This design was run with a modified .lib file in place of the original IHP SG13G2 PDK's. Gate delays, capacitances and power were changed (see the excerpt below), so these are not the results of the original IHP SG13G2. The PDK's .lef, .gds and wire RC files are unchanged.

==> src/rtl/uart_rx_os.sv <==
// uart_rx_os: oversampling UART receiver, 3-sample majority vote per bit.
// Optional break detection when UART_RX_BREAK_DETECT_EN is defined.
module uart_rx_os #(
    parameter int CLK_FREQ    = 100_000_000,
    parameter int BAUD_RATE   = 115200,
    parameter int DATA_WIDTH  = 8,
    parameter int PARITY      = 0,
    parameter int STOP_BITS   = 1,
    parameter int OVERSAMPLE  = 16,
    parameter int SYNC_STAGES = 2
) (
    input  logic                  clk,
    input  logic                  rst_n,
    input  logic                  rx_i,
    output logic [DATA_WIDTH-1:0] data_o,
    output logic                  valid_o,
    input  logic                  ready_i,
    output logic                  frame_err_o,
    output logic                  parity_err_o,
    output logic                  overrun_o,
`ifdef UART_RX_BREAK_DETECT_EN
    output logic                  break_o,
`endif
    output logic                  busy_o
);

    localparam int DIV   = CLK_FREQ / (BAUD_RATE * OVERSAMPLE);
    localparam int DIV_W = (DIV > 1) ? $clog2(DIV) : 1;
    localparam int OS_W  = $clog2(OVERSAMPLE);
    localparam int BIT_W = $clog2(DATA_WIDTH + 1);

    localparam logic [DIV_W-1:0] DIV_LAST = DIV_W'(DIV - 1);
    localparam logic [OS_W-1:0]  OS_LAST  = OS_W'(OVERSAMPLE - 1);
    localparam logic [OS_W-1:0]  SMP_LO   = OS_W'(OVERSAMPLE / 2 - 1);
    localparam logic [OS_W-1:0]  SMP_MID  = OS_W'(OVERSAMPLE / 2);
    localparam logic [OS_W-1:0]  SMP_HI   = OS_W'(OVERSAMPLE / 2 + 1);
    localparam logic [BIT_W-1:0] BIT_LAST = BIT_W'(DATA_WIDTH - 1);
    localparam logic [BIT_W-1:0] BIT_ONE  = BIT_W'(1);

    if (DIV < 2 || DATA_WIDTH < 5 || DATA_WIDTH > 9 ||
        PARITY < 0 || PARITY > 2 ||
        STOP_BITS < 1 || STOP_BITS > 2 ||
        OVERSAMPLE < 8 || (OVERSAMPLE % 2) != 0 ||
        SYNC_STAGES < 2) begin : g_param_check
        $error("uart_rx_os: illegal parameter combination");
    end

    typedef enum logic [2:0] {
        S_IDLE,
        S_START,
        S_DATA,
        S_PAR,
        S_STOP
    } state_t;

    state_t state_q, state_d;

    logic [SYNC_STAGES-1:0] sync_q;
    logic [SYNC_STAGES-1:0] fill_q;
    logic                   rx_s;
    logic                   filled;
    logic                   rx_prev_q;
    logic                   fall;
    logic                   start_ok;

    logic [DIV_W-1:0]       div_q;
    logic [OS_W-1:0]        os_q;
    logic                   tick;
    logic                   maj_tick;
    logic                   bit_end;
    logic                   smp_lo_q;
    logic                   smp_mid_q;
    logic                   maj;

    logic [DATA_WIDTH-1:0]  shreg_q;
    logic [BIT_W-1:0]       bit_q;
    logic                   ferr_q;
    logic                   perr_q;
    logic                   par_exp;
    logic                   last_bit;
    logic                   last_stop;

    logic                   shift_en;
    logic                   bit_inc;
    logic                   bit_clr;
    logic                   par_en;
    logic                   stop1_en;
    logic                   deliver;

    logic [DATA_WIDTH-1:0]  data_q;
    logic                   valid_q;
    logic                   fe_q;
    logic                   pe_q;
    logic                   ovr_q;

    // fill_q keeps reset-time ones in the synchroniser from counting as line high
    always_ff @(posedge clk or negedge rst_n) begin
        if (!rst_n) begin
            sync_q    <= '1;
            fill_q    <= '0;
            rx_prev_q <= 1'b0;
        end else begin
            sync_q <= {sync_q[SYNC_STAGES-2:0], rx_i};
            fill_q <= {fill_q[SYNC_STAGES-2:0], 1'b1};
            if (filled) rx_prev_q <= rx_s;
        end
    end

    assign rx_s   = sync_q[SYNC_STAGES-1];
    assign filled = fill_q[SYNC_STAGES-1];
    assign fall   = filled && rx_prev_q && !rx_s;

    always_ff @(posedge clk or negedge rst_n) begin
        if (!rst_n) begin
            div_q <= '0;
            os_q  <= '0;
        end else if (state_q == S_IDLE) begin
            div_q <= '0;
            os_q  <= '0;
        end else if (tick) begin
            div_q <= '0;
            os_q  <= (os_q == OS_LAST) ? '0 : os_q + 1'b1;
        end else begin
            div_q <= div_q + 1'b1;
        end
    end

    assign tick     = (state_q != S_IDLE) && (div_q == DIV_LAST);
    assign maj_tick = tick && (os_q == SMP_HI);
    assign bit_end  = tick && (os_q == OS_LAST);

    always_ff @(posedge clk or negedge rst_n) begin
        if (!rst_n) begin
            smp_lo_q  <= 1'b1;
            smp_mid_q <= 1'b1;
        end else begin
            if (tick && os_q == SMP_LO)  smp_lo_q  <= rx_s;
            if (tick && os_q == SMP_MID) smp_mid_q <= rx_s;
        end
    end

    assign maj = (smp_lo_q & smp_mid_q) | (smp_lo_q & rx_s) |
                 (smp_mid_q & rx_s);

    assign par_exp   = (PARITY == 1) ? ~(^shreg_q) : (^shreg_q);
    assign last_bit  = (bit_q == BIT_LAST);
    assign last_stop = (STOP_BITS == 1) || (bit_q == BIT_ONE);

`ifdef UART_RX_BREAK_DETECT_EN
    logic brk_q;
    logic brk_set;
    logic is_break;

    // parity bit recovered as perr ^ expected, so no separate flop is kept
    assign is_break = (shreg_q == '0) && !maj &&
                      (PARITY == 0 || !(perr_q ^ par_exp)) &&
                      (STOP_BITS == 1 || ferr_q);
    assign start_ok = fall && !brk_q;

    always_ff @(posedge clk or negedge rst_n) begin
        if (!rst_n)                brk_q <= 1'b0;
        else if (brk_set)          brk_q <= 1'b1;
        else if (filled && rx_s)   brk_q <= 1'b0;
    end

    assign break_o = brk_q;
`else
    assign start_ok = fall;
`endif

    always_ff @(posedge clk or negedge rst_n) begin
        if (!rst_n) state_q <= S_IDLE;
        else        state_q <= state_d;
    end

    always_comb begin
        state_d  = state_q;
        shift_en = 1'b0;
        bit_inc  = 1'b0;
        bit_clr  = 1'b0;
        par_en   = 1'b0;
        stop1_en = 1'b0;
        deliver  = 1'b0;
`ifdef UART_RX_BREAK_DETECT_EN
        brk_set  = 1'b0;
`endif
        unique case (state_q)
            S_IDLE: begin
                if (start_ok) state_d = S_START;
            end
            S_START: begin
                if (maj_tick && maj) begin
                    state_d = S_IDLE;
                end else if (bit_end) begin
                    state_d = S_DATA;
                    bit_clr = 1'b1;
                end
            end
            S_DATA: begin
                if (maj_tick) shift_en = 1'b1;
                if (bit_end) begin
                    if (last_bit) begin
                        state_d = (PARITY != 0) ? S_PAR : S_STOP;
                        bit_clr = 1'b1;
                    end else begin
                        bit_inc = 1'b1;
                    end
                end
            end
            S_PAR: begin
                if (maj_tick) par_en = 1'b1;
                if (bit_end) state_d = S_STOP;
            end
            S_STOP: begin
                // final stop decides at its centre to allow early resync
                if (maj_tick && last_stop) begin
                    state_d = S_IDLE;
`ifdef UART_RX_BREAK_DETECT_EN
                    brk_set = is_break;
                    deliver = !is_break;
`else
                    deliver = 1'b1;
`endif
                end else if (maj_tick) begin
                    stop1_en = 1'b1;
                end else if (bit_end) begin
                    bit_inc = 1'b1;
                end
            end
            default: state_d = S_IDLE;
        endcase
    end

    always_ff @(posedge clk or negedge rst_n) begin
        if (!rst_n) begin
            shreg_q <= '0;
            bit_q   <= '0;
            ferr_q  <= 1'b0;
            perr_q  <= 1'b0;
        end else begin
            if (shift_en) shreg_q <= {maj, shreg_q[DATA_WIDTH-1:1]};
            if (bit_clr)      bit_q <= '0;
            else if (bit_inc) bit_q <= bit_q + 1'b1;
            if (state_q == S_IDLE) begin
                ferr_q <= 1'b0;
                perr_q <= 1'b0;
            end else begin
                if (stop1_en && !maj) ferr_q <= 1'b1;
                if (par_en)           perr_q <= maj ^ par_exp;
            end
        end
    end

    always_ff @(posedge clk or negedge rst_n) begin
        if (!rst_n) begin
            data_q  <= '0;
            valid_q <= 1'b0;
            fe_q    <= 1'b0;
            pe_q    <= 1'b0;
            ovr_q   <= 1'b0;
        end else if (deliver) begin
            data_q  <= shreg_q;
            fe_q    <= ferr_q | ~maj;
            pe_q    <= perr_q;
            valid_q <= 1'b1;
            if (valid_q && !ready_i)     ovr_q <= 1'b1;
            else if (valid_q && ready_i) ovr_q <= 1'b0;
        end else if (valid_q && ready_i) begin
            valid_q <= 1'b0;
            ovr_q   <= 1'b0;
        end
    end

    assign data_o       = data_q;
    assign valid_o      = valid_q;
    assign frame_err_o  = fe_q;
    assign parity_err_o = pe_q;
    assign overrun_o    = ovr_q;
    assign busy_o       = (state_q != S_IDLE);

endmodule

==> config.mk <==
export PLATFORM = ihp-sg13g2
export DESIGN_NAME = uart_rx_os
export DESIGN_NICKNAME = d
export VERILOG_FILES = /design/src/rtl/uart_rx_os.sv
export SDC_FILE = /design/constraint.sdc
export NUM_CORES = 1
export LEC_CHECK = 0
export ABC_AREA = 1
export BUFFER_PORTS_ARGS = -buffer_cell sg13g2_buf_2
export CORE_MARGIN = 20
export CORE_UTILIZATION = 45
export CTS_BUF_LIST = sg13g2_buf_8
export DETAILED_ROUTE_END_ITERATION = 16
export LIB_FILES = /design/modified/sg13g2_stdcell_typ_1p20V_25C.lib
export MAX_ROUTING_LAYER = Metal4
export PLACE_DENSITY = 0.7
export SLEW_MARGIN = 30
export SYNTH_ARGS = -nofsm -noshare
export SYNTH_HDL_FRONTEND = slang
export SYNTH_SLANG_ARGS = --single-unit
==> constraint.sdc <==
create_clock -name clk -period 1.3 [get_ports clk]
set_input_delay 0.065 -clock clk [delete_from_list [all_inputs] [get_ports clk]]
set_output_delay 0.065 -clock clk [all_outputs]
set_load 0.01 [all_outputs]
==> ihp-sg13g2_excerpts/config.mk <==
# From ihp-sg13g2/config.mk (excerpt)
# The design's config.mk overrides what is set with ?=.
export DONT_USE_CELLS += \
sg13g2_lgcp_1 \
sg13g2_sighold \
sg13g2_slgcp_1 \
sg13g2_dfrbp_2
export CORE_MARGIN ?= 17.5
export PLACE_DENSITY ?= 0.65
export MIN_ROUTING_LAYER    ?= Metal2
export MAX_ROUTING_LAYER    ?= Metal5
==> ihp-sg13g2_excerpts/tech.lef <==
# From ihp-sg13g2/lef/sg13g2_tech.lef (excerpt)
LAYER Metal1
  TYPE ROUTING ;
  DIRECTION HORIZONTAL ;
  PITCH 0.42 ;
  WIDTH 0.16 ;
END Metal1
LAYER Metal2
  TYPE ROUTING ;
  DIRECTION VERTICAL ;
  PITCH 0.48 ;
  WIDTH 0.20 ;
END Metal2
LAYER Metal3
  TYPE ROUTING ;
  DIRECTION HORIZONTAL ;
  PITCH 0.42 ;
  WIDTH 0.20 ;
END Metal3
LAYER Metal4
  TYPE ROUTING ;
  DIRECTION VERTICAL ;
  PITCH 0.48 ;
  WIDTH 0.20 ;
END Metal4
LAYER Metal5
  TYPE ROUTING ;
  DIRECTION HORIZONTAL ;
  PITCH 0.42 ;
  WIDTH 0.20 ;
END Metal5
# From ihp-sg13g2/lef/sg13g2_stdcell.lef (excerpt)
SITE CoreSite
  CLASS CORE ;
  SIZE 0.48 BY 3.78 ;
END CoreSite
==> ihp-sg13g2_excerpts/setRC.tcl <==
# From ihp-sg13g2/setRC.tcl (excerpt)
# Resistance in kohm and capacitance in pF, per um of wire. Final timing uses extracted values instead.
set_layer_rc -layer Metal2 -resistance 2.53519E-03 -capacitance 1.69121E-04
set_layer_rc -layer Metal3 -resistance 1.54329E-03 -capacitance 1.82832E-04
set_layer_rc -layer Metal4 -resistance 6.31424E-04 -capacitance 1.66454E-04
set_layer_rc -layer Metal5 -resistance 6.84051E-04 -capacitance 8.57431E-05
set_wire_rc -signal -resistance 2.07259E-03 -capacitance 1.73072E-04
set_wire_rc -clock -resistance 2.48603E-03 -capacitance 1.44812E-04
==> ihp-sg13g2_excerpts/modified/cells.lib <==
/* Modified .lib (not the original IHP SG13G2 values) */
/* An excerpt, not the whole library; the values are the modified ones that the flow read. Cells:
   for some kinds of gate, the type with the most total area after synthesis of run 1. Some cells of
   the worst setup path after layout of run 1 are included. Some of that path's arcs have their
   delay table, with only the index points near the path's slews and loads. Where several tables fit
   an arc's edges, the slowest sets its delay; tables that set no delay on this path are left out.
   The other tables are samples, cut to their first index points. Everything else is left out. */
/* /design/modified/sg13g2_stdcell_typ_1p20V_25C.lib (modified) */
library (sg13g2_stdcell_typ_1p20V_25C) {
  delay_model : table_lookup;
  capacitive_load_unit (1,pf);
  leakage_power_unit : "1pW";
  time_unit : "1ns";
  voltage_unit : "1V";
  nom_voltage : 1.2;
  power_lut_template (POWER_7x7ds1) {
    variable_1 : input_transition_time;
    variable_2 : total_output_net_capacitance;
  }
  lu_table_template (TIMING_DELAY_7x7ds1) {
    variable_1 : input_net_transition;
    variable_2 : total_output_net_capacitance;
  }
  power_lut_template (passive_POWER_7x1ds1) {
    variable_1 : input_transition_time;
  }
  cell (sg13g2_a21oi_1) {
    area : 9.072;
    cell_leakage_power : 151.11;
    pin (Y) {
      direction : "output";
      function : "!((A1*A2)+B1)";
      timing () {
        related_pin : "A1";
        timing_sense : negative_unate;
        timing_type : combinational;
        cell_rise (TIMING_DELAY_7x7ds1) {
          index_1 ("0.0186, 0.0966");
          index_2 ("0.001, 0.0234, 0.039");
          values ( \
            "0.0497248, 0.189425, 0.28486", \
            "0.0770067, 0.223832, 0.319716" \
          );
        }
      }
    }
    pin (A1) {
      direction : "input";
      capacitance : 0.00406879;
      rise_capacitance : 0.00403099;
      fall_capacitance : 0.00410659;
    }
    pin (A2) {
      direction : "input";
      capacitance : 0.00411681;
      rise_capacitance : 0.00417936;
      fall_capacitance : 0.00405427;
    }
    pin (B1) {
      direction : "input";
      capacitance : 0.00388569;
      rise_capacitance : 0.00398088;
      fall_capacitance : 0.00379052;
    }
  }
  cell (sg13g2_and2_1) {
    area : 9.072;
    cell_leakage_power : 99.0792;
    pin (X) {
      direction : "output";
      function : "(A*B)";
      timing () {
        related_pin : "A";
        timing_sense : positive_unate;
        timing_type : combinational;
        cell_rise (TIMING_DELAY_7x7ds1) {
          index_1 ("0.0186, 0.0966, 0.174");
          index_2 ("0.001, 0.0234");
          values ( \
            "0.0590048, 0.120223", \
            "0.0876536, 0.149738", \
            "0.106454, 0.169274" \
          );
        }
      }
    }
    pin (A) {
      direction : "input";
      capacitance : 0.00266969;
      rise_capacitance : 0.00267159;
      fall_capacitance : 0.00266778;
    }
    pin (B) {
      direction : "input";
      capacitance : 0.00266293;
      rise_capacitance : 0.00271897;
      fall_capacitance : 0.00260688;
    }
  }
  cell (sg13g2_buf_1) {
    area : 7.2576;
    pin (X) {
      direction : "output";
      function : "A";
      timing () {
        related_pin : "A";
        timing_sense : positive_unate;
        timing_type : combinational;
        cell_rise (TIMING_DELAY_7x7ds1) {
          index_1 ("0.0186, 0.0966, 0.174");
          index_2 ("0.0234, 0.039");
          values ( \
            "0.114162, 0.157302", \
            "0.147736, 0.190946", \
            "0.169071, 0.2122" \
          );
        }
      }
    }
    pin (A) {
      direction : "input";
      capacitance : 0.00203705;
      rise_capacitance : 0.00206346;
      fall_capacitance : 0.00201065;
    }
  }
  cell (sg13g2_buf_8) {
    area : 23.5872;
    cell_leakage_power : 796.593;
    pin (X) {
      direction : "output";
      function : "A";
    }
    pin (A) {
      direction : "input";
      capacitance : 0.0077092;
      rise_capacitance : 0.00783797;
      fall_capacitance : 0.00758045;
    }
  }
  cell (sg13g2_dfrbpq_1) {
    area : 48.9888;
    cell_leakage_power : 433.939;
    pin (Q) {
      direction : "output";
      function : "IQ";
      timing () {
        related_pin : "CLK";
        timing_sense : non_unate;
        timing_type : rising_edge;
        cell_rise (TIMING_DELAY_7x7ds1) {
          index_1 ("0.0186, 0.0966, 0.174");
          index_2 ("0.0234, 0.039");
          values ( \
            "0.152874, 0.182762", \
            "0.179194, 0.209162", \
            "0.196822, 0.226783" \
          );
        }
      }
    }
    pin (CLK) {
      direction : "input";
      capacitance : 0.00293586;
      rise_capacitance : 0.00314751;
      fall_capacitance : 0.00268893;
      internal_power () {
        rise_power (passive_POWER_7x1ds1) {
          index_1 ("0.0186, 0.0966");
          values ( \
            "0.0121515, 0.0117266" \
          );
        }
      }
    }
    pin (D) {
      direction : "input";
      capacitance : 0.0015048;
      rise_capacitance : 0.0014941;
      fall_capacitance : 0.0015155;
    }
    pin (RESET_B) {
      direction : "input";
      capacitance : 0.00539186;
      rise_capacitance : 0.00540239;
      fall_capacitance : 0.00538308;
    }
    ff (IQ,IQN) {
      clear : "RESET_B'";
      clocked_on : "CLK";
      next_state : "D";
    }
  }
  cell (sg13g2_inv_1) {
    area : 5.4432;
    cell_leakage_power : 90.7246;
    pin (Y) {
      direction : "output";
      function : "!(A)";
      internal_power () {
        related_pin : "A";
        rise_power (POWER_7x7ds1) {
          index_1 ("0.0186, 0.0966, 0.174");
          index_2 ("0.001, 0.0234, 0.039");
          values ( \
            "0.00145764, 0.00187443, 0.0018687", \
            "0.0014572, 0.00164242, 0.00171601", \
            "0.00163334, 0.00158894, 0.0016334" \
          );
        }
      }
    }
    pin (A) {
      direction : "input";
      capacitance : 0.0025807;
      rise_capacitance : 0.00262728;
      fall_capacitance : 0.00253414;
    }
  }
  cell (sg13g2_inv_2) {
    area : 7.2576;
    pin (Y) {
      direction : "output";
      function : "!(A)";
      timing () {
        related_pin : "A";
        timing_sense : negative_unate;
        timing_type : combinational;
        cell_fall (TIMING_DELAY_7x7ds1) {
          index_1 ("0.0186, 0.0966, 0.174");
          index_2 ("0.001, 0.0468, 0.078");
          values ( \
            "0.0115929, 0.0480168, 0.0711245", \
            "0.0229261, 0.0785568, 0.103877", \
            "0.0287847, 0.101297, 0.13106" \
          );
        }
      }
    }
    pin (A) {
      direction : "input";
      capacitance : 0.00510739;
      rise_capacitance : 0.00519876;
      fall_capacitance : 0.00501602;
    }
  }
  cell (sg13g2_inv_4) {
    area : 10.8864;
    pin (Y) {
      direction : "output";
      function : "!(A)";
      timing () {
        related_pin : "A";
        timing_sense : negative_unate;
        timing_type : combinational;
        cell_fall (TIMING_DELAY_7x7ds1) {
          index_1 ("0.0186, 0.0966");
          index_2 ("0.001, 0.0936, 0.156");
          values ( \
            "0.0108973, 0.0483166, 0.0716518", \
            "0.0214268, 0.0788436, 0.104229" \
          );
        }
      }
    }
    pin (A) {
      direction : "input";
      capacitance : 0.010099;
      rise_capacitance : 0.0102801;
      fall_capacitance : 0.00991782;
    }
  }
  cell (sg13g2_mux2_2) {
    area : 19.9584;
    cell_leakage_power : 253.619;
    pin (X) {
      direction : "output";
      function : "(!S*A0)+(S*A1)";
      timing () {
        related_pin : "A0";
        timing_sense : positive_unate;
        timing_type : combinational;
        cell_rise (TIMING_DELAY_7x7ds1) {
          index_1 ("0.0186, 0.0966");
          index_2 ("0.001, 0.0468");
          values ( \
            "0.0531067, 0.0989796", \
            "0.0753365, 0.121473" \
          );
        }
      }
    }
    pin (A0) {
      direction : "input";
      capacitance : 0.00282752;
      rise_capacitance : 0.00286778;
      fall_capacitance : 0.00278725;
    }
    pin (A1) {
      direction : "input";
      capacitance : 0.00293278;
      rise_capacitance : 0.00297318;
      fall_capacitance : 0.00289237;
    }
    pin (S) {
      direction : "input";
      capacitance : 0.00514302;
      rise_capacitance : 0.00519037;
      fall_capacitance : 0.00509567;
    }
  }
  cell (sg13g2_nand2_1) {
    area : 7.2576;
    cell_leakage_power : 57.6844;
    pin (Y) {
      direction : "output";
      function : "!(A*B)";
    }
    pin (A) {
      direction : "input";
      capacitance : 0.00291479;
      rise_capacitance : 0.00295692;
      fall_capacitance : 0.00287266;
    }
    pin (B) {
      direction : "input";
      capacitance : 0.0030079;
      rise_capacitance : 0.00312699;
      fall_capacitance : 0.0028888;
    }
  }
  cell (sg13g2_nand3_1) {
    area : 9.072;
    pin (Y) {
      direction : "output";
      function : "!(A*B*C)";
      timing () {
        related_pin : "B";
        timing_sense : negative_unate;
        timing_type : combinational;
        cell_fall (TIMING_DELAY_7x7ds1) {
          index_1 ("0.0186, 0.0966, 0.174");
          index_2 ("0.0234, 0.039, 0.0648");
          values ( \
            "0.15846, 0.236581, 0.365744", \
            "0.187375, 0.265889, 0.395204", \
            "0.213873, 0.293759, 0.42353" \
          );
        }
      }
    }
    pin (A) {
      direction : "input";
      capacitance : 0.00290857;
      rise_capacitance : 0.0029449;
      fall_capacitance : 0.00287224;
    }
    pin (B) {
      direction : "input";
      capacitance : 0.00303958;
      rise_capacitance : 0.00314606;
      fall_capacitance : 0.00293311;
    }
    pin (C) {
      direction : "input";
      capacitance : 0.00300896;
      rise_capacitance : 0.00313125;
      fall_capacitance : 0.00288667;
    }
  }
  cell (sg13g2_nor2_1) {
    area : 7.2576;
    cell_leakage_power : 97.8497;
    pin (Y) {
      direction : "output";
      function : "!(A+B)";
    }
    pin (A) {
      direction : "input";
      capacitance : 0.00367922;
      rise_capacitance : 0.00364474;
      fall_capacitance : 0.00371371;
    }
    pin (B) {
      direction : "input";
      capacitance : 0.00353206;
      rise_capacitance : 0.00362125;
      fall_capacitance : 0.00344286;
    }
  }
  cell (sg13g2_nor2_2) {
    area : 10.8864;
    pin (Y) {
      direction : "output";
      function : "!(A+B)";
      timing () {
        related_pin : "B";
        timing_sense : negative_unate;
        timing_type : combinational;
        cell_rise (TIMING_DELAY_7x7ds1) {
          index_1 ("0.0186, 0.0966, 0.174, 0.3294, 0.6408");
          index_2 ("0.001, 0.0234, 0.039");
          values ( \
            "0.0192578, 0.0615767, 0.0898845", \
            "0.0319826, 0.08261, 0.111553", \
            "0.0385305, 0.1002, 0.131704", \
            "0.0476113, 0.127098, 0.165346", \
            "0.0595337, 0.165242, 0.215093" \
          );
        }
      }
    }
    pin (A) {
      direction : "input";
      capacitance : 0.00702202;
      rise_capacitance : 0.0069667;
      fall_capacitance : 0.00707734;
    }
    pin (B) {
      direction : "input";
      capacitance : 0.00678123;
      rise_capacitance : 0.00695886;
      fall_capacitance : 0.00660359;
    }
  }
  cell (sg13g2_o21ai_1) {
    area : 9.072;
    cell_leakage_power : 195.026;
    pin (Y) {
      direction : "output";
      function : "!((A1+A2)*B1)";
      timing () {
        related_pin : "B1";
        timing_sense : negative_unate;
        timing_type : combinational;
        when : "(!A1 * A2)";
        cell_rise (TIMING_DELAY_7x7ds1) {
          index_1 ("0.0186, 0.0966, 0.174");
          index_2 ("0.001, 0.0234, 0.039");
          values ( \
            "0.016251, 0.0643951, 0.0968136", \
            "0.030995, 0.0912987, 0.124422", \
            "0.0387576, 0.113739, 0.149576" \
          );
        }
      }
      internal_power () {
        related_pin : "B1";
        rise_power (POWER_7x7ds1) {
          index_1 ("0.0186, 0.0966, 0.174");
          index_2 ("0.001, 0.0234, 0.039");
          values ( \
            "0.00169162, 0.0022046, 0.00219698", \
            "0.00153842, 0.00196884, 0.00200777", \
            "0.00168653, 0.00182435, 0.00196055" \
          );
        }
      }
    }
    pin (A1) {
      direction : "input";
      capacitance : 0.00320297;
      rise_capacitance : 0.00329097;
      fall_capacitance : 0.00311497;
    }
    pin (A2) {
      direction : "input";
      capacitance : 0.00317357;
      rise_capacitance : 0.00335116;
      fall_capacitance : 0.00299598;
    }
    pin (B1) {
      direction : "input";
      capacitance : 0.00304915;
      rise_capacitance : 0.00313464;
      fall_capacitance : 0.00296366;
    }
  }
  cell (sg13g2_tiehi) {
    area : 7.2576;
    cell_leakage_power : 79.5506;
    pin (L_HI) {
      direction : "output";
      function : "1";
    }
  }
  cell (sg13g2_xnor2_1) {
    area : 14.5152;
    cell_leakage_power : 140.232;
    pin (Y) {
      direction : "output";
      function : "!(A^B)";
      timing () {
        related_pin : "A";
        timing_sense : non_unate;
        timing_type : combinational;
        cell_rise (TIMING_DELAY_7x7ds1) {
          index_1 ("0.0186, 0.0966");
          index_2 ("0.001, 0.0234, 0.039");
          values ( \
            "0.0353575, 0.12117, 0.179626", \
            "0.0532596, 0.142079, 0.200771" \
          );
        }
      }
    }
    pin (A) {
      direction : "input";
      capacitance : 0.00500339;
      rise_capacitance : 0.00503293;
      fall_capacitance : 0.00497385;
    }
    pin (B) {
      direction : "input";
      capacitance : 0.0045286;
      rise_capacitance : 0.00454755;
      fall_capacitance : 0.00450964;
    }
  }
}
(results with the modified .lib)
* The excerpt's cells in the synthesized netlist of run 1
** Cells by type
- dfrbpq_1 :: count 45, area of all instances 2204.5 um^2
- o21ai_1 :: count 28, area of all instances 254.0 um^2
- inv_1 :: count 38, area of all instances 206.8 um^2
- nand2_1 :: count 26, area of all instances 188.7 um^2
- nor2_1 :: count 24, area of all instances 174.2 um^2
- xnor2_1 :: count 8, area of all instances 116.1 um^2
- nand3_1 :: count 8, area of all instances 72.6 um^2
- buf_8 :: count 2, area of all instances 47.2 um^2
- nor2_2 :: count 4, area of all instances 43.5 um^2
- mux2_2 :: count 2, area of all instances 39.9 um^2
- a21oi_1 :: count 3, area of all instances 27.2 um^2
- inv_4 :: count 2, area of all instances 21.8 um^2
- and2_1 :: count 2, area of all instances 18.1 um^2
- inv_2 :: count 2, area of all instances 14.5 um^2
- tiehi :: count 1, area of all instances 7.3 um^2
- other types (11) :: count 37, area of all instances 424.5 um^2
- all cells :: count 232, area of all instances 3861.0 um^2

* Slew, load and delay along the final worst setup path of run 1
Extracted parasitics: loads include the wires, and delays are computed at the effective capacitance, not at the whole load.
** Start of the path
- Path kind :: register to register
- Launch clock arrival :: 0.1600 ns
** Arc by arc
- dfrbpq_1 :: pins CLK->Q, transitions rise->rise, input wire delay 0.0000 ns, slew at the input 0.0272 ns, load capacitance 0.0255 pF, arc delay 0.1597 ns
- inv_4 :: pins A->Y, transitions rise->fall, input wire delay 0.0001 ns, slew at the input 0.0755 ns, load capacitance 0.0094 pF, arc delay 0.0233 ns
- nand2_2 :: pins B->Y, transitions fall->rise, input wire delay 0.0000 ns, slew at the input 0.0151 ns, load capacitance 0.0412 pF, arc delay 0.0672 ns
- nand3_1 :: pins B->Y, transitions rise->fall, input wire delay 0.0007 ns, slew at the input 0.0783 ns, load capacitance 0.0270 pF, arc delay 0.1984 ns
- nor2_2 :: pins B->Y, transitions fall->rise, input wire delay 0.0004 ns, slew at the input 0.1997 ns, load capacitance 0.0135 pF, arc delay 0.0759 ns
- inv_2 :: pins A->Y, transitions rise->fall, input wire delay 0.0001 ns, slew at the input 0.0621 ns, load capacitance 0.0150 pF, arc delay 0.0322 ns
- nor2_2 :: pins B->Y, transitions fall->rise, input wire delay 0.0001 ns, slew at the input 0.0237 ns, load capacitance 0.0238 pF, arc delay 0.0634 ns
- buf_1 :: pins A->X, transitions rise->rise, input wire delay 0.0004 ns, slew at the input 0.0698 ns, load capacitance 0.0353 pF, arc delay 0.1688 ns
- nand2_1 :: pins A->Y, transitions rise->fall, input wire delay 0.0003 ns, slew at the input 0.1480 ns, load capacitance 0.0053 pF, arc delay 0.0721 ns
- o21ai_1 :: pins B1->Y, transitions fall->rise, input wire delay 0.0001 ns, slew at the input 0.0524 ns, load capacitance 0.0028 pF, arc delay 0.0270 ns
** End of the path
- Data arrival time :: 1.0504 ns
- Required time :: 1.3765 ns
- Slack :: 0.3262 ns

(results with the modified .lib)
==> summary.md, run 1 <==
| Metric | Value |
|---|---|
| CTS H-tree depth | 3 |
| Final setup vio count | 0 |
| Type of the most critical hold path | in -> reg |
| Startpoint types | flip-flop |
| Final Max Tran Viols | 0 |
| Post-CTS Setup Inserts | 0 |
| Area Growth Syn to Fin | 9.77% |
| Hold_buf cts | 1 |
| Routed wire length | approximately 5200 µm |
| Crit path max fanout | 8 |
| Critical path's largest stage delay | approximately 0.20 ns |
| Ys Warns | 1 |
| Reg clk slew, reported paths | 0.03 ns |
| CTS max path bufs | 2 |
| Hold WS | approximately 0.017 ns |
| DR vias | between 1000 and 1500 |
| CTS tree | done |
| Synth Register Bits | 45 |
| Clk root buf | buf_8 |
| Final Skew | around 0.0025 ns |
| DP HPWL | ~4000 µm |
| FP Rows | 23 |
| Number of inserted diodes | 0 |
| Crit. End Element | flip-flop |
| R2R Path Start | state_q[2] |
| Max-fanout violation count | 0 |
| Cell accounting for the most synthesized area | dfrbpq_1 |
| Die height | ~130 µm |
| Syn_nets | around 240 |
| CP Data Required Time | roughly 1.4 ns |
| Initial antenna violation count | 0 |
| Hold Crit Start | ready_i |
| Period utilization | around three quarters |
| Worst Setup SP | state_q[2] |
| DR iter-0 viols | 57 |
| Vias in the first global route | around 1600 |
| CP arrival | around 1.1 ns |
| Gpl congestion | 0.575 |
| Final nets | 272 |
| Tapcell count | 0 |
| First-pass GRT wire length | 8860 µm |
| Cell area after synthesis | 0.00386 mm² |
| FMAX | roughly 1.0 GHz |
| CTS resizes | 0 |
| Peak VDD IR | approximately 0.005 V |
| Status | finished clean |
| Worst-path cell chain | inv_4, nand2_2, nand3_1, nor2_2, inv_2, nor2_2, buf_1, nand2_1, o21ai_1 |
| Core area | about 0.008 mm² |
| Final hold vios | 0 |
| Most frequent cells in the layout | 45 x dfrbpq_1, 41 x inv_1, 28 x o21ai_1, 26 x nand2_1, 24 x nor2_1 |
| Most frequent CP cell | nor2_2 |
| Port bufs | 16 |
| Drt pass-1 iters | 4 |
| Total power | around 3.8 mW |
| DRC errors left | 0 |
| Crit Path Class | reg -> reg |
| Commonest non-fill, non-tap cell in the layout | dfrbpq_1 |
| CTS Buf Count | 9 |
| Largest net degree at the start of global routing | 9 |
| Worst skew pair latency | about 0.16 ns |
| Clk sinks | 45 |
| Max-cap viol count | 0 |
| CP max stage cell | nand3_1 |
| Worst slew margin | between 90% and 100% |
| Netlist cell types | 26 |
| Sequential share of the synthesized area | 57.1% |
| GRT Residual Overflow | 0 |
| Die area | roughly 0.018 mm² |
| Dominant cells by area after synthesis | dfrbpq_1 57%, o21ai_1 6.6%, inv_1 5.4% |
| Final min period | slightly below 1 ns |
| Antenna viol nets, final | 0 |
| Initial Util | about half |
| Vias per cell | ~5.6 |
| Static Leak | between 300 and 400 nW |
| I/O Pins | 17 |
| Pwr Density | 894 mW/mm² |
| Overall Global Routing Usage | under 10% |
| Least-Margin Pin Slew | approximately 0.24 ns |
| Chip width | ~130 µm |
| Top cell type's share of synthesized area | a little under three fifths |
| RSZ-0062 raised after global routing | false |
| Layout cell share with drive strength beyond 1 | between 10% and 20% |
| DR WL/cell | about 19 µm |
| Sum Neg Setup Slack | 0 ns |
| Syn Area/Cell | 16.6 µm² |
| Mapped Cells | 232 |
==> worst paths after layout <==
path	endpoint	slack, ns	cells past startpoint
worst max-delay path	shreg_q[5]	0.33	9
worst min-delay path	valid_o	0.02	2
worst max register to register	shreg_q[5]	0.33	9
worst min register to register	fill_q[1]	0.13	0
max in group asynchronous	bit_q[3]	0.76	3
min in group asynchronous	shreg_q[4]	0.11	1
==> registers in the layout, indices dropped and copies added, names as in the netlist, 2 cells and up <==
signal and flops:
data_o 8, shreg_q 8, div_q 6, bit_q 4, os_q 4, state_q 3
fill_q 2, sync_q 2
==> critical path: cells and delay by family (launching register included) <==
family | cells | cell delay [ns]
buffers and inverters | 3 | 0.22
AND/OR/NAND/NOR | 5 | 0.48
AO/OA/AOI/OAI | 1 | 0.03
flip-flops | 1 | 0.16
==> report_power, final <==
part,internal (mW),switching (mW)
Sequential,2.26,0.0679
Combinational,0.202,0.289
Clock,0.647,0.328
==> synth_stat cells <==
cell type / instances
a21o_1: 2
a21oi_1: 3
a22oi_1: 1
and2_1: 2
buf_16: 1
buf_8: 2
dfrbpq_1: 45
inv_1: 38
inv_2: 2
inv_4: 2
mux2_1: 1
mux2_2: 2
nand2_1: 26
nand2_2: 4
nand2b_1: 1
nand3_1: 8
nand4_1: 2
nor2_1: 24
nor2_2: 4
nor2b_1: 10
nor3_1: 11
nor3_2: 1
o21ai_1: 28
tiehi: 1
xnor2_1: 8
xor2_1: 3
==> metal layers <==
metal	GRT usage, %	up-vias	part of all wire [%]	wire length, µm
Metal5	-	-	0	0
Metal4	0	0	1.6	85
Metal3	7.32	14	43	2240
Metal2	10.8	645	55	2870
Metal1	-	837	-	-
==> metrics by stage <==
| step | util (%) | setup slack (ns) | cell area (µm²) | cells |
|---|---|---|---|---|
| after floorplan | - | 0.509 | 3860 | 232 |
| after global placement | 49.8 | 0.348 | 3990 | 256 |
| after detailed placement | 49.8 | 0.338 | 3990 | 256 |
| after CTS | 52.9 | 0.325 | 4240 | 269 |
| after global routing | 52.9 | 0.221 | 4240 | 269 |
| final | 52.9 | 0.326 | 4240 | 269 |
==> kinds of logic (layout without fill, tap and decap cells) <==
kind of cell | Yosys count | in the layout | synth area share [%]
simple gates | 93 | 93 | 20.2
flops | 45 | 45 | 57.1
xor+xnor | 11 | 11 | 4.14
mux | 3 | 3 | 1.50
compound gates | 34 | 34 | 8.22
other cells | 1 | 1 | 0.188
buf+inv | 45 | 82 | 8.69
==> layout make-up <==
type / count / area (µm²)
multi-input cells: 141 / 1310
repair buffers: 28 / 241
fillers: 467 / 3770
tie cells: 1 / 7.26
inverters: 42 / 243
flip-flops and latches: 45 / 2200
clock inverters: 3 / 16.3
clock buffers: 9 / 212
Power figures use the tool's default switching activity.
==> run 2: changes to the inputs <==
- clock period: 1.3 -> 0.95 ns (I/O delays scaled with it)
(results with the modified .lib)
==> run 2 against run 1 <==
Effect of this change:
- worst setup slack worse by 0.25 ns
- maximum frequency up 12%
- flip-flop and latch count unchanged
- sequential power up 38%
- critical endpoint is now shreg_q[7]
- highest routed layer unchanged
==> summary.md, run 2 (synthesis gave the netlist of run 1 again) <==
| Metric | Value |
|---|---|
| Port bufs | 16 |
| CTS max path bufs | 2 |
| Layout cell share with drive strength beyond 1 | roughly 17% |
| DR iter-0 viols | 49 |
| Worst Setup SP | div_q[0] |
| DR WL Metal4 | 79 µm |
| Max-fanout violation count | 0 |
| Pwr Density | ~1200 mW/mm² |
| FP Rows | 23 |
| DR WL/cell | roughly 19 µm |
| Final instance area | between 0.004 and 0.005 mm² |
| Final core utilization | a little over half |
| Gpl congestion | 0.575 |
| Worst setup margin | between 0.07 and 0.08 ns |
| Final Max Tran Viols | 0 |
| Least-Margin Pin Slew | 0.232 ns |
| Tapcell count | 0 |
| Most frequent cells in the layout | 45 x dfrbpq_1, 41 x inv_1, 28 x o21ai_1, 26 x nand2_1, 24 x nor2_1 |
| CTS H-tree depth | 3 |
| Final min period | 0.872 ns |
| Antenna viol nets, final | 0 |
| Status | finished clean |
| Register area | roughly 0.0022 mm² |
| Largest net degree at the start of global routing | 9 |
| Net switching power | between 0.9 and 1 mW |
| Static Leak | 327 nW |
| RSZ-0062 raised after global routing | false |
| Metal3 Use GR | 6.75% |
| CTS resizes | 0 |
| Die area | 0.0176 mm² |
| Initial antenna violation count | 0 |
| Worst slew margin | about nine tenths |
| Peak VDD IR | about 0.0086 V |
| GR peak layer | Metal2 |
| Final Skew | roughly 0.0033 ns |
| Clk root buf | buf_8 |
| Switching Share | a little under a fifth |
| Initial Util | between 40% and 50% |
| Chip width | ~130 µm |
| DP HPWL | just under 4000 µm |
| DR vias | between 1500 and 2000 |
| FMAX | 1.15 GHz |
| Clk sinks | between 40 and 50 |
| Routed wire length | 5270 µm |
| R2R Path Start | div_q[0] |
| Drt pass-1 iters | 4 |
| Comb power frac | between 10% and 20% |
| Number of inserted diodes | 0 |
| Placed Cells | 260 |
| Final hold vios | 0 |
| Total power | 5.22 mW |
| CP Data Required Time | 1.03 ns |
| Clock group share of total power | between 20 and 30% |
| First-pass GRT wire length | 8380 µm |
| Metal4 usage | 0% |
| Die height | 133 µm |
| DRC errors left | 0 |
| Dpl ws | about 0.094 ns |
| Crit Path Class | reg -> reg |
| Metal3 WL post-DR | between 2000 and 2500 µm |
| Reg clk slew, reported paths | 0.03 ns |
| Period utilization | about 90% |
| Max-cap viol count | 0 |
| Worst skew pair latency | between 0.15 and 0.2 ns |
| Startpoint types | flip-flop |
| Finished Layout Cells | approximately 280 |
| Multi-input logic area | between 0.001 and 0.0015 mm² |
| Metal2 Use GR | a little over a tenth |
| Final setup vio count | 0 |
| Vias per cell | ~5.5 |
| CP arrival | approximately 0.96 ns |
| # fillers | about 440 |
| GRT Residual Overflow | 0 |
| Area Growth Syn to Fin | 12.6% |
| CTS tree | done |
| Int Power | between 4 and 5 mW |
| Final nets | between 200 and 300 |
| Placed instance area | between 0.004 and 0.005 mm² |
| Sequential share of power | between 60 and 70% |
| Sum Neg Setup Slack | 0 ns |
| CTS Buf Count | 9 |
| Type of the most critical hold path | in -> async |
| Core area | ~0.008 mm² |
| Vias in the first global route | about 1500 |
| Crit. End Element | flip-flop |
| Crit path max fanout | 8 |
| Commonest non-fill, non-tap cell in the layout | dfrbpq_1 |
| Hold WS | about 0.045 ns |
| Overall Global Routing Usage | around 6% |
| Metal2 WL | approximately 2900 µm |
| I/O Pins | 17 |
[run 2: area by class of cell]
type,count,area share (%)
Inverter,42,5.59
Multi-Input combinational cell,141,30.2
Timing Repair Buffer,36,8.09
Clock inverter,3,0.375
Clock buffer,9,4.88
Sequential cell,45,50.7
Tie cell,1,0.167
[run 2: timing repair]
action	CTS	global route
hold endpoints to repair	2	0
hold buffers	2	0
endpoints found under the setup margin	0	19
setup buffers	0	3
[run 2: final timing paths]
check	end	slack (ns)	cells after the start
max	shreg_q[7]	0.08	10
min	data_o[4]	0.04	1
max reg2reg	shreg_q[7]	0.08	10
min reg2reg	sync_q[1]	0.13	0
max in group asynchronous	div_q[2]	0.59	3
min in group clk	sync_q[1]	0.13	0
[run 2: layer usage]
layer	part of all wire (%)	up-vias
Metal5	0	-
Metal2	55	660
Metal4	1.5	0
Metal3	43	14
Metal1	-	854
[run 2: critical path: stages (launching register included)]
cell	delay (ns)
dfrbpq_1	0.15
nand2_1	0.05
nor2_1	0.05
nand3_1	0.07
buf_4	0.09
nor2_2	0.05
inv_2	0.03
nor2_2	0.10
buf_8	0.11
nand2_1	0.05
o21ai_1	0.02
[run 2: power by group through the flow]
stage                     Combinational [mW]  Sequential [mW]  Clock [mW]
final                                  0.684             3.19        1.35
after global routing                   0.776             3.20        1.43
after CTS                              0.686             3.19        1.37
after detailed placement               0.680             3.21           0
after global placement                 0.671             3.20           0
after floorplan                        0.513             3.19           0
